<file path="src/rtl/irq_capture_encoder8_if.sv">
// rtl/irq_capture_encoder8_if.sv - grant code handshake between capture stage and consumer
interface irq_capture_encoder8_if #(
  parameter int CODE_W = 3
);
  logic [CODE_W-1:0] q;
  logic              valid;
  logic              ack;

  modport master (output q, output valid, input ack);
  modport slave  (input q, input valid, output ack);
endinterface

</file>
<file path="src/rtl/irq_capture_encoder8.sv">
// rtl/irq_capture_encoder8.sv - edge-captured sticky request lines encoded to one granted code per event
module irq_capture_encoder8 #(
  parameter int WIDTH    = 8,
  parameter int CODE_W   = 3,
  parameter int HI_FIRST = 1
) (
  input  logic                    clk,
  input  logic                    rst_n,
  input  logic                    enable,
  input  logic [WIDTH-1:0]        i,
  irq_capture_encoder8_if.master  bus,
  output logic [WIDTH-1:0]        pending,
  output logic                    overflow
);

  typedef enum logic {IDLE, GRANT} state_t;

  state_t            state;
  logic [WIDTH-1:0]  i_d;
  logic [WIDTH-1:0]  rise;
  logic [WIDTH-1:0]  clr;
  logic [WIDTH-1:0]  pending_nxt;
  logic              ovf_set;
  logic [CODE_W-1:0] prio;

  always_comb begin
    rise        = i & ~i_d;
    clr         = '0;
    if (bus.valid && bus.ack) clr = WIDTH'(1) << bus.q;
    // a fresh edge on the bit being acked keeps it pending for a later grant
    pending_nxt = (pending & ~clr) | rise;
    ovf_set     = |(rise & pending & ~clr);
  end

  always_comb begin
    prio = '0;
    for (int n = 0; n < WIDTH; n++) begin
      if (HI_FIRST != 0) begin
        if (pending[n]) prio = CODE_W'(n);
      end else begin
        if (pending[WIDTH-1-n]) prio = CODE_W'(WIDTH-1-n);
      end
    end
  end

  always_ff @(posedge clk) begin
    // i_d tracks i through reset and disable so lines already high never fire on release
    i_d <= i;
    if (!rst_n || !enable) begin
      pending   <= '0;
      overflow  <= 1'b0;
      bus.q     <= '0;
      bus.valid <= 1'b0;
      state     <= IDLE;
    end else begin
      pending <= pending_nxt;
      if (ovf_set) overflow <= 1'b1;
      case (state)
        IDLE: begin
          if (pending != '0) begin
            bus.q     <= prio;
            bus.valid <= 1'b1;
            state     <= GRANT;
          end
        end
        GRANT: begin
          if (bus.ack) begin
            bus.valid <= 1'b0;
            state     <= IDLE;
          end
        end
        default: begin
          bus.valid <= 1'b0;
          state     <= IDLE;
        end
      endcase
    end
  end

endmodule

</file>
<file path="src/flat_wrapper.sv">
// flat-port wrapper written by rule: the top's interface ports become plain ports
module irq_capture_encoder8_flat 
#(
  parameter int WIDTH    = 8,
  parameter int CODE_W   = 3,
  parameter int HI_FIRST = 1
)
  (clk, rst_n, enable, i, pending, overflow, bus_q, bus_valid, bus_ack);
  irq_capture_encoder8_if #(.CODE_W(CODE_W)) bus_i ();
  input  logic clk;
  input  logic rst_n;
  input  logic enable;
  input  logic [WIDTH-1:0] i;
  output logic [WIDTH-1:0] pending;
  output logic overflow;
  output wire logic [$bits(bus_i.q)-1:0] bus_q;
  output wire logic [$bits(bus_i.valid)-1:0] bus_valid;
  input wire logic [$bits(bus_i.ack)-1:0] bus_ack;
  assign bus_q = bus_i.q;
  assign bus_valid = bus_i.valid;
  assign bus_i.ack = bus_ack;
  irq_capture_encoder8 #(.WIDTH(WIDTH), .CODE_W(CODE_W), .HI_FIRST(HI_FIRST)) u_core (.clk(clk), .rst_n(rst_n), .enable(enable), .i(i), .bus(bus_i), .pending(pending), .overflow(overflow));
endmodule
</file>
<file path="config.mk">
export PLATFORM = asap7
export DESIGN_NAME = irq_capture_encoder8_flat
export DESIGN_NICKNAME = d
export VERILOG_FILES = /design/src/rtl/irq_capture_encoder8_if.sv /design/src/rtl/irq_capture_encoder8.sv /design/src/flat_wrapper.sv
export SDC_FILE = /design/constraint.sdc
export NUM_CORES = 1
export LEC_CHECK = 0
export ABC_AREA = 1
export BUFFER_PORTS_ARGS = -buffer_cell BUFx2_ASAP7_75t_R
export CAP_MARGIN = 20
export CORE_MARGIN = 1.5
export CORE_UTILIZATION = 48
export CORNER = BC
export DETAILED_ROUTE_END_ITERATION = 7
export GPL_TIMING_DRIVEN = 0
export MAX_ROUTING_LAYER = M5
export PLACE_DENSITY = 0.8
export SKIP_LAST_GASP = 1
export SLEW_MARGIN = 10
export SYNTH_ARGS = -nofsm -noshare
export SYNTH_HDL_FRONTEND = slang
export SYNTH_SLANG_ARGS = --single-unit
export TNS_END_PERCENT = 1
</file>
<file path="constraint.sdc">
# times in ps, capacitances in fF
create_clock -name clk -period 354 [get_ports clk]
set_clock_uncertainty 15 [all_clocks]
set_input_delay 35.4 -clock clk [delete_from_list [all_inputs] [get_ports clk]]
set_output_delay 35.4 -clock clk [all_outputs]
set_load 1 [all_outputs]
</file>
==> run summary, run 1 <==
status: completed
WL M4: 19 um
Starting DRT DRC Count: 27
Vias: 985
CP Class: reg -> out
CP arrival: 122 ps
syn_area_per_cell: 0.1380 um2
Core Rows: 19
Worst-Margin Slew: 48.55 ps
Synth Register Bits: 22
Core Footprint: 27.98 um2
wire length on M2: 96 um
Setup Buffers After CTS: 0
HPWL after DPL: 213.2 um
H-tree depth: 1
CP max stage delay: 53 ps
worst path required time: 304 ps
Seq/Total Area, Yosys: 44.27%
clock latency on the worst-skew pair: 35 ps
Synth top cells by count: 22 x DFFHQNx1, 17 x OAI21x1, 13 x NAND2x1
CP cell instances: INVx1 > BUFx2
final net count: 162
cell area after synthesis: 14.49 um2
Via density: 5.267
crit path buf inv count: 2
Yosys top cell by area: DFFHQNx1
Starting Density: 51.80%
Cell Pwr Density: 9778 nW/um2
largest net degree at the start of global routing: 13
Die W: 8.494 um
Main synth FF type: DFFHQNx1
setup ws final: 181.2 ps
final setup TNS: 0 ps
crit path max fanout: 5
post-synth top area share: 44.27%
cell with the most instances after synthesis: DFFHQNx1
die area: 72.15 um2
Area contributors post-synth: DFFHQNx1 44%, OAI21x1 14%, AOI21x1 9.7%, NAND2x1 7.8%, AND2x2 3.0%
clock buffer depth: 2
max cap viols: 0
routed len/inst: 1.337 um
final instance area: 18.85 um2
worst hold path type: in -> reg
antenna cells: 0
max-slew violation count: 0
first-pass GRT wire length: 436 um
FF-to-FF End: u_core.bus.q[0]
Filler Cells Inserted: 155
hold path endpoint: u_core.i_d[2]
Detail Route Antenna Nets: 0
final hold viol count: 0
reg2reg setup slack: 184 ps
Top Family by Delay on Critical Path: flip-flops
Critical Path Source Type: register
P_leak: 10.91 nW
Final Total Pwr: 0.1843 mW
maximum VDD drop: 3.830 mV
Fmax: 5788 MHz
Initial DRT Pass Iterations: 2
drc violations: 0
setup violators final: 0
CTS root buffer: BUFx2
TritonCTS clock tree: done
wirelength, routed: 250 um
Reg clk slew, reported paths: 27 ps
Tcrit/Tclk final: 48.81%
Crit. End Element: primary output
hold wc startpoint: i[2]
CTS buffer count: 3
M3 routed WL: 117 um
Clock Sinks: 22
Remaining Overflow, GRT: 0
Worst R2R Path Depth: 4
dpl cell area: 17.35 um2
area of the multi-input gates: 7.334 um2
RSZ-0062 raised after global routing: false
vias in the first global route: 1069
Mapped Nets: 117
FFs w/ async S/R, synth: 0%
Synth-to-Final Area Change: 30.08%
Yosys warning count: 1
RR Startpoint: u_core.pending[4]
Ports: 25
final core occ: 67.38%
share of cells above drive strength 1: 40.94%
Chip Height: 8.494 um
DP Worst Slack: 183.2 ps
overall routing resource usage: 6.191%
port bufs: 24
RePlAce Congestion: 0.5184
unique cell type count in the Yosys netlist: 16
crit path max-delay cell type: DFFHQNx1
minimum clock period: 172.8 ps
Sequential cell area: 6.415 um2
WHS Path Cells: 3
Synth Instances: 105
Slew HR: 84.83%
[flip-flops by register name, summed over array words and instances (netlist names)]
register and cells:
u_core.bus.q 3, u_core.state 1, u_core.bus.valid 1, u_core.i_d 8
u_core.overflow 1, u_core.pending 8
[timing repair]
| item | in CTS | in global routing |
|---|---|---|
| gates resized for setup | 0 | 0 |
| hold endpoints to repair | 8 | 0 |
| hold buffers | 16 | 0 |
| endpoints found under the setup margin | 0 | 0 |
[final cells by class]
type / count / area share [%]
Clock buffer: 4 / 1.779
Inverter: 15 / 3.944
Multi-Input combinational cell: 68 / 38.90
Sequential cell: 22 / 34.03
Tap cell: 38 / 5.878
Timing Repair Buffer: 40 / 15.47
[through the flow]
step	cells	hold WS, ps
floorplan	105	11.20
global placement	167	23.21
detailed placement	167	23.49
CTS	187	6.647
global route	187	5.465
finish	187	7.309
[how the worst max path moves through the flow]
stage,cells past startpoint,slack [ps],end,startpoint
5_1_grt,2,176,pending[3],u_core.pending[3]
6_report,2,181,pending[4],u_core.pending[4]
3_3_place_gp,4,184,u_core.bus.q[0],u_core.pending[4]
2_1_floorplan,4,191,u_core.bus.q[0],u_core.pending[4]
3_5_place_dp,4,183,u_core.bus.q[0],u_core.pending[4]
4_1_cts,2,180,pending[4],u_core.pending[4]
[power by group]
part	internal [mW]	leakage, nW	switching (mW)
Clock	0.0184	0.217	0.0284
Combinational	0.0158	7.20	0.0206
Sequential	0.0975	3.50	0.00373
[routing by layer]
| layer | vias up | global-route usage, % | part of all wire [%] |
|---|---|---|---|
| M1 | 434 | - | - |
| M2 | 489 | 9.148 | 38 |
| M3 | 45 | 9.827 | 47 |
| M4 | 17 | 2.230 | 7.6 |
| M5 | 0 | 1.968 | 6.4 |
| M6 | 0 | - | 0 |
| M7 | - | - | 0 |
[logic make-up after synthesis]
group | share of synthesized area (%)
buffers and inverters | 5.131
AND/OR/NAND/NOR | 20.82
AO/OA/AOI/OAI | 29.78
flip-flops | 44.27
[worst min-delay path: cells and delay by family]
family	cells	cell delay [ps]
buffers and inverters	3	36
[cells in the final DEF (no fill, tap or decap)]
| cell | synthesis | routed |
|---|---|---|
| AND2x2 | 5 | 5 |
| AND3x1 | 2 | 2 |
| AND4x1 | 1 | 1 |
| AND4x2 | 1 | 1 |
| AO21x1 | 4 | 4 |
| AOI211x1 | 1 | 1 |
| AOI21x1 | 12 | 12 |
| BUFx2 | 0 | 43 |
| BUFx4f | 0 | 1 |
| DFFHQNx1 | 22 | 22 |
| INVx1 | 9 | 9 |
| INVx2 | 6 | 6 |
| NAND2x1 | 13 | 13 |
| NAND3x1 | 2 | 2 |
| NAND3x2 | 1 | 1 |
| NOR2x1 | 5 | 5 |
| OA21x2 | 4 | 4 |
| OAI21x1 | 17 | 17 |
(Power assumes the default switching activity.)
==> run 2: changes to the inputs <==
- ABC_AREA: 1 -> 0
- CORE_UTILIZATION: 48 -> 47
- PLACE_DENSITY: 0.8 -> 0.82
- clock period: 354 -> 145 ps (I/O delays scaled with it)
==> run summary, run 2 <==
status: finished, violations left (was completed)
failing checks: setup timing
Initial DRT Pass Iterations: 2 (unchanged)
port bufs: 24 (unchanged)
CTS buffer count: 3 (unchanged)
Detail Route Antenna Nets: 0 (unchanged)
Yosys warning count: 1 (unchanged)
Fmax: 5756 MHz
die area: 69.34 um2 (was 72.15 um2)
Synth-to-Final Area Change: 46.23% (was 30.08%)
RePlAce Congestion: 0.5205 (was 0.5184)
hold wc startpoint: rst_n (was i[2])
Remaining Overflow, GRT: 0 (unchanged)
crit path buf inv count: 1 (was 2)
Clock Sinks: 22 (unchanged)
drc violations: 0 (unchanged)
cell with the most instances after synthesis: DFFHQNx1 (unchanged)
max-slew violation count: 0 (unchanged)
RR Startpoint: u_core.bus.q[2] (was u_core.pending[4])
P_leak: 11.82 nW (was 10.91 nW)
TritonCTS clock tree: done (unchanged)
final setup TNS: -120.5 ps (was 0 ps)
setup violators final: 11 (was 0)
CP Class: reg -> reg (was reg -> out)
Top Family by Delay on Critical Path: compound AO/OA/AOI/OAI gates (was flip-flops)
Vias: 1120 (was 985)
Main synth FF type: DFFHQNx1 (unchanged)
clock latency on the worst-skew pair: 36 ps (was 35 ps)
CTS root buffer: BUFx2 (unchanged)
Core Rows: 19 (unchanged)
minimum clock period: 173.7 ps
Seq/Total Area, Yosys: 48.09% (was 44.27%)
share of cells above drive strength 1: 58.08% (was 40.94%)
reg2reg setup slack: -29 ps (was 184 ps)
Area contributors post-synth: DFFHQNx1 48%, AND2x2 9.2%, AO21x1 5.2%, AND3x1 4.6%, AOI21x1 4.4% (was DFFHQNx1 44%, OAI21x1 14%, AOI21x1 9.7%, NAND2x1 7.8%, AND2x2 3.0%)
syn_area_per_cell: 0.1348 um2 (was 0.1380 um2)
Ports: 25 (unchanged)
final net count: 180 (was 162)
RSZ-0062 raised after global routing: true (was false)
Slew HR: 87.92% (was 84.83%)
Yosys top cell by area: DFFHQNx1 (unchanged)
Synth Register Bits: 22 (unchanged)
H-tree depth: 1 (unchanged)
first-pass GRT wire length: 487 um (was 436 um)
Critical Path Source Type: register (unchanged)
CP max stage delay: 54 ps (was 53 ps)
Via density: 5.463 (was 5.267)
hold path endpoint: u_core.pending[0] (was u_core.i_d[2])
crit path max-delay cell type: DFFHQNx2 (was DFFHQNx1)
vias in the first global route: 1184 (was 1069)
crit path max fanout: 5 (unchanged)
CP arrival: 194 ps (was 122 ps)
Worst R2R Path Depth: 5 (was 4)
Reg clk slew, reported paths: 28 ps (was 27 ps)
unique cell type count in the Yosys netlist: 21 (was 16)
routed len/inst: 1.444 um (was 1.337 um)
largest net degree at the start of global routing: 13 (unchanged)
post-synth top area share: 48.09% (was 44.27%)
Top cell by count, worst path: AO221x1
clock buffer depth: 2 (unchanged)
final hold viol count: 0 (unchanged)
Crit. End Element: register (was primary output)
maximum VDD drop: 14.26 mV (was 3.830 mV)
biggest regs: u_core.i_d x8, u_core.pending x8, u_core.bus.q x3 (unchanged)
final instance area: 19.51 um2 (was 18.85 um2)
dpl cell area: 16.21 um2 (was 17.35 um2)
wirelength, routed: 296 um (was 250 um)
most frequent cells in the layout: 65 x BUFx2, 20 x DFFHQNx1, 14 x AND2x2 (was 43 x BUFx2, 22 x DFFHQNx1, 17 x OAI21x1)
FF-to-FF End: u_core.overflow (was u_core.bus.q[0])
Core Footprint: 27.15 um2 (was 27.98 um2)
WHS Path Cells: 5 (was 3)
Mapped Nets: 111 (was 117)
overall routing resource usage: 7.120% (was 6.191%)
Worst-Margin Slew: 38.66 ps (was 48.55 ps)
Cell Pwr Density: 23680 nW/um2 (was 9778 nW/um2)
Synth Instances: 99 (was 105)
Tcrit/Tclk final: 119.8%
Die W: 8.327 um (was 8.494 um)
Starting DRT DRC Count: 15 (was 27)
HPWL after DPL: 208.9 um (was 213.2 um)
CP cell instances: INVx4 > OR5x1 > AO221x1 > AO221x1 > OA31x2 (was INVx1 > BUFx2)
Starting Density: 49.14% (was 51.80%)
commonest non-fill, non-tap cell in the layout: BUFx2 (unchanged)
cell area after synthesis: 13.34 um2 (was 14.49 um2)
max cap viols: 0 (unchanged)
setup ws final: -28.74 ps (was 181.2 ps)
worst hold path type: in -> reg (unchanged)
antenna cells: 0 (unchanged)
FFs w/ async S/R, synth: 0% (unchanged)
worst path required time: 166 ps (was 304 ps)
Chip Height: 8.327 um (was 8.494 um)
Synth top cells by count: 22 x DFFHQNx1, 14 x AND2x2, 11 x INVx1 (was 22 x DFFHQNx1, 17 x OAI21x1, 13 x NAND2x1)
[run 2: changes by cell type after synthesis, sizes merged, moves of 3 or more]
cell	before	now
NAND3	3	0
AND3	2	7
AOI21	12	5
NAND2	13	5
AND2	5	14
OAI21	17	1
AO21	4	8
OR5	0	3
[run 2: kinds of logic (layout without fill, tap and decap cells)]
| family | Yosys count | after routing | share of synthesized area [%] |
|---|---|---|---|
| simple gates | 34 | 34 | 23.06 |
| flops | 22 | 22 | 48.09 |
| compound gates | 27 | 27 | 22.84 |
| buf+inv | 16 | 84 | 6.011 |
[run 2: stage by stage]
step	hold slack [ps]	power, mW	setup WS, ps	cells	utilization [%]
after floorplan	-9.698	0.3068	-21.64	99	-
after global placement	1.940	0.3268	-29.48	161	59.72
after detailed placement	2.083	0.3285	-30.31	161	59.72
after CTS	3.099	0.4608	-26.76	205	71.86
after global routing	3.936	0.4723	-30.07	205	71.86
final	3.244	0.4620	-28.74	205	71.86
[run 2: routing by layer]
metal	wire [um]	track usage, %	vias up	share of wire, %
M7	0	-	-	0
M6	0	-	0	0
M5	17	2.198	0	5.7
M4	20	2.042	19	6.8
M3	157	12.70	56	53
M2	101	9.375	572	34
M1	-	-	473	-
[run 2: report_power, final]
part           internal, mW  switching (mW)  total, mW  leakage, nW
clock network        0.0448          0.0715      0.116        0.217
logic                0.0558          0.0416     0.0975         8.02
registers             0.238          0.0101      0.248         3.58
[run 2: timing repair]
item	in CTS	in global routing
setup endpoints to repair	10	15
resized for setup	1	0
hold endpoints to repair	19	0
gates cloned	0	0
hold buffers	38	0
setup buffers	2	0
[run 2: final cells by class]
type / instances / area (um2)
fill: 129 / 7.640
sequential: 22 / 6.444
multi-input combinational: 61 / 6.124
timing repair buffer: 64 / 4.695
tap: 38 / 1.108
inverter: 16 / 0.8019
clock buffer: 4 / 0.3353
[run 2: worst max path at each step]
stage	from	endpoint	slack (ps)	cells after the start
6_report	u_core.bus.q[2]	u_core.overflow	-29	5
3_5_place_dp	u_core.bus.q[0]	u_core.overflow	-30	4
5_1_grt	u_core.bus.q[2]	u_core.overflow	-30	5
4_1_cts	u_core.bus.q[2]	u_core.overflow	-27	5
3_3_place_gp	u_core.bus.q[0]	u_core.overflow	-29	4
2_1_floorplan	u_core.bus.q[0]	u_core.overflow	-22	4
[run 2: worst register-to-register path, stage by stage, from the launching register on]
cell	delay (ps)
DFFHQNx2	54
INVx4	9
OR5x1	30
AO221x1	24
AO221x1	25
OA31x2	17
==> run 3: changes to the inputs <==
==> constraint.sdc (replaced) <==
# times in ps, capacitances in fF
create_clock -name clk -period 145 [get_ports clk]
set_clock_uncertainty 15 [all_clocks]
set_input_delay 29 -clock clk [delete_from_list [all_inputs] [get_ports clk]]
set_output_delay 29 -clock clk [all_outputs]
set_load 1 [all_outputs]
==> run summary, run 3 (same netlist as run 2, synthesis figures left out) <==
Worst-Margin Slew: 38.75 ps (was 38.66 ps)
H-tree depth: 1 (unchanged)
final core occ: 67.83% (was 71.86%)
CTS buffer count: 3 (unchanged)
Core Rows: 19 (unchanged)
vias in the first global route: 1083 (was 1184)
worst hold path type: in -> reg (unchanged)
HPWL after DPL: 208.9 um (unchanged)
Core Footprint: 27.15 um2 (unchanged)
Critical Path Source Type: register (unchanged)
setup ws final: -28.80 ps (was -28.74 ps)
setup violators final: 18 (was 11)
CP Class: reg -> reg (unchanged)
final setup TNS: -245.1 ps (was -120.5 ps)
worst path required time: 165 ps (was 166 ps)
Remaining Overflow, GRT: 0 (unchanged)
Chip Height: 8.327 um (unchanged)
RSZ-0062 raised after global routing: true (unchanged)
Initial DRT Pass Iterations: 2 (unchanged)
Crit. End Element: register (unchanged)
die area: 69.34 um2 (unchanged)
Ports: 25 (unchanged)
FF-to-FF End: u_core.overflow (unchanged)
biggest regs: u_core.i_d x8, u_core.pending x8, u_core.bus.q x3 (unchanged)
commonest non-fill, non-tap cell in the layout: BUFx2 (unchanged)
failing checks: setup timing (unchanged)
RR Startpoint: u_core.bus.q[2] (unchanged)
antenna cells: 0 (unchanged)
first-pass GRT wire length: 452 um (was 487 um)
CP cell instances: INVx4 > OR5x1 > AO221x1 > AO221x1 > OA31x2 (unchanged)
WHS Path Cells: 3 (was 5)
port bufs: 24 (unchanged)
max-slew violation count: 0 (unchanged)
largest net degree at the start of global routing: 13 (unchanged)
status: finished, violations left (unchanged)
final net count: 165 (was 180)
Detail Route Antenna Nets: 0 (unchanged)
Slew HR: 87.89% (was 87.92%)
minimum clock period: 173.8 ps (was 173.7 ps)
hold wc startpoint: i[5] (was rst_n)
drc violations: 0 (unchanged)
crit path max-delay cell type: DFFHQNx2 (unchanged)
Final Total Pwr: 0.4521 mW (was 0.4620 mW)
Starting Density: 49.14% (unchanged)
CP arrival: 194 ps (about the same)
TritonCTS clock tree: done (unchanged)
final hold viol count: 0 (unchanged)
CP max stage delay: 55 ps (was 54 ps)
max cap viols: 0 (unchanged)
share of cells above drive strength 1: 53.95% (was 58.08%)
wirelength, routed: 278 um (was 296 um)
Starting DRT DRC Count: 14 (was 15)
maximum VDD drop: 12.08 mV (was 14.26 mV)
Post-Layout Cell Count: 190 (was 205)
P_leak: 11.16 nW (was 11.82 nW)
Top Family by Delay on Critical Path: compound AO/OA/AOI/OAI gates (unchanged)
Vias: 1050 (was 1120)
placed insts: 161 (unchanged)
Cell Pwr Density: 24550 nW/um2 (was 23680 nW/um2)
Fin Hold WS: 0.7198 ps (was 3.244 ps)
hold path endpoint: u_core.i_d[5] (was u_core.pending[0])
overall routing resource usage: 6.524% (was 7.120%)
Tcrit/Tclk final: 119.9% (was 119.8%)
RePlAce Congestion: 0.5205 (unchanged)
reg2reg setup slack: -29 ps (about the same)
Clock Sinks: 22 (unchanged)
CTS root buffer: BUFx2 (unchanged)
clock buffer depth: 2 (unchanged)
crit path buf inv count: 1 (unchanged)
Fmax: 5754 MHz (was 5756 MHz)
Via density: 5.526 (was 5.463)
routed len/inst: 1.463 um (was 1.444 um)
Worst R2R Path Depth: 5 (unchanged)
most frequent cells in the layout: 50 x BUFx2, 20 x DFFHQNx1, 14 x AND2x2 (was 65 x BUFx2, 20 x DFFHQNx1, 14 x AND2x2)
Die W: 8.327 um (unchanged)
Reg clk slew, reported paths: 28 ps (about the same)
crit path max fanout: 5 (unchanged)
clock latency on the worst-skew pair: 36 ps (about the same)
Top cell by count, worst path: AO221x1 (unchanged)
Synth-to-Final Area Change: 38.03% (was 46.23%)
-- run 3: how the worst max path moves through the flow --
stage,startpoint,endpoint,slack [ps],cells after the start
2_1_floorplan,u_core.bus.q[0],u_core.overflow,-22,4
3_3_place_gp,u_core.bus.q[0],u_core.overflow,-29,4
3_5_place_dp,u_core.bus.q[0],u_core.overflow,-30,4
4_1_cts,u_core.bus.q[2],u_core.overflow,-27,5
5_1_grt,u_core.bus.q[2],u_core.overflow,-29,5
6_report,u_core.bus.q[2],u_core.overflow,-29,5
-- run 3: where the power goes --
group | total (mW) | switching, mW | internal (mW) | leakage (nW)
registers | 0.248 | 0.0103 | 0.238 | 3.58
logic | 0.0883 | 0.0391 | 0.0491 | 7.36
clock network | 0.115 | 0.0706 | 0.0448 | 0.217
total | 0.452 | 0.120 | 0.332 | 11.2
-- run 3: layout make-up --
| type | count | area, um2 |
|---|---|---|
| inverter | 16 | 0.8019 |
| tap | 38 | 1.108 |
| sequential | 22 | 6.444 |
| fill | 133 | 8.733 |
| timing repair buffer | 49 | 3.601 |
| multi-input combinational | 61 | 6.124 |
| clock buffer | 4 | 0.3353 |
-- run 3: tightest hold or removal path, delay by kind of cell --
family	cells	cell delay, ps
buf+inv	3	35
-- run 3: per-stage QoR --
step / area [um2] / setup WS, ps
after floorplan: 13.36 / -21.64
after global placement: 16.21 / -29.48
after detailed placement: 16.21 / -30.31
after CTS: 18.11 / -26.76
after global routing: 18.41 / -29.16
final: 18.41 / -28.80
-- run 3: repair_timing --
item	in CTS	in global routing
endpoints found under the hold margin	10	3
endpoints found under the setup margin	18	19
cloned	0	0
gates resized for setup	1	0
hold buffers	20	3
setup buffers	1	1
-- run 3: layer usage --
| layer | wire length (um) | GRT usage [%] | vias up |
|---|---|---|---|
| M7 | 0 | - | - |
| M6 | 0 | - | 0 |
| M5 | 16 | 2.015 | 0 |
| M4 | 22 | 2.222 | 17 |
| M3 | 145 | 11.42 | 54 |
| M2 | 93 | 8.528 | 536 |
| M1 | - | - | 443 |
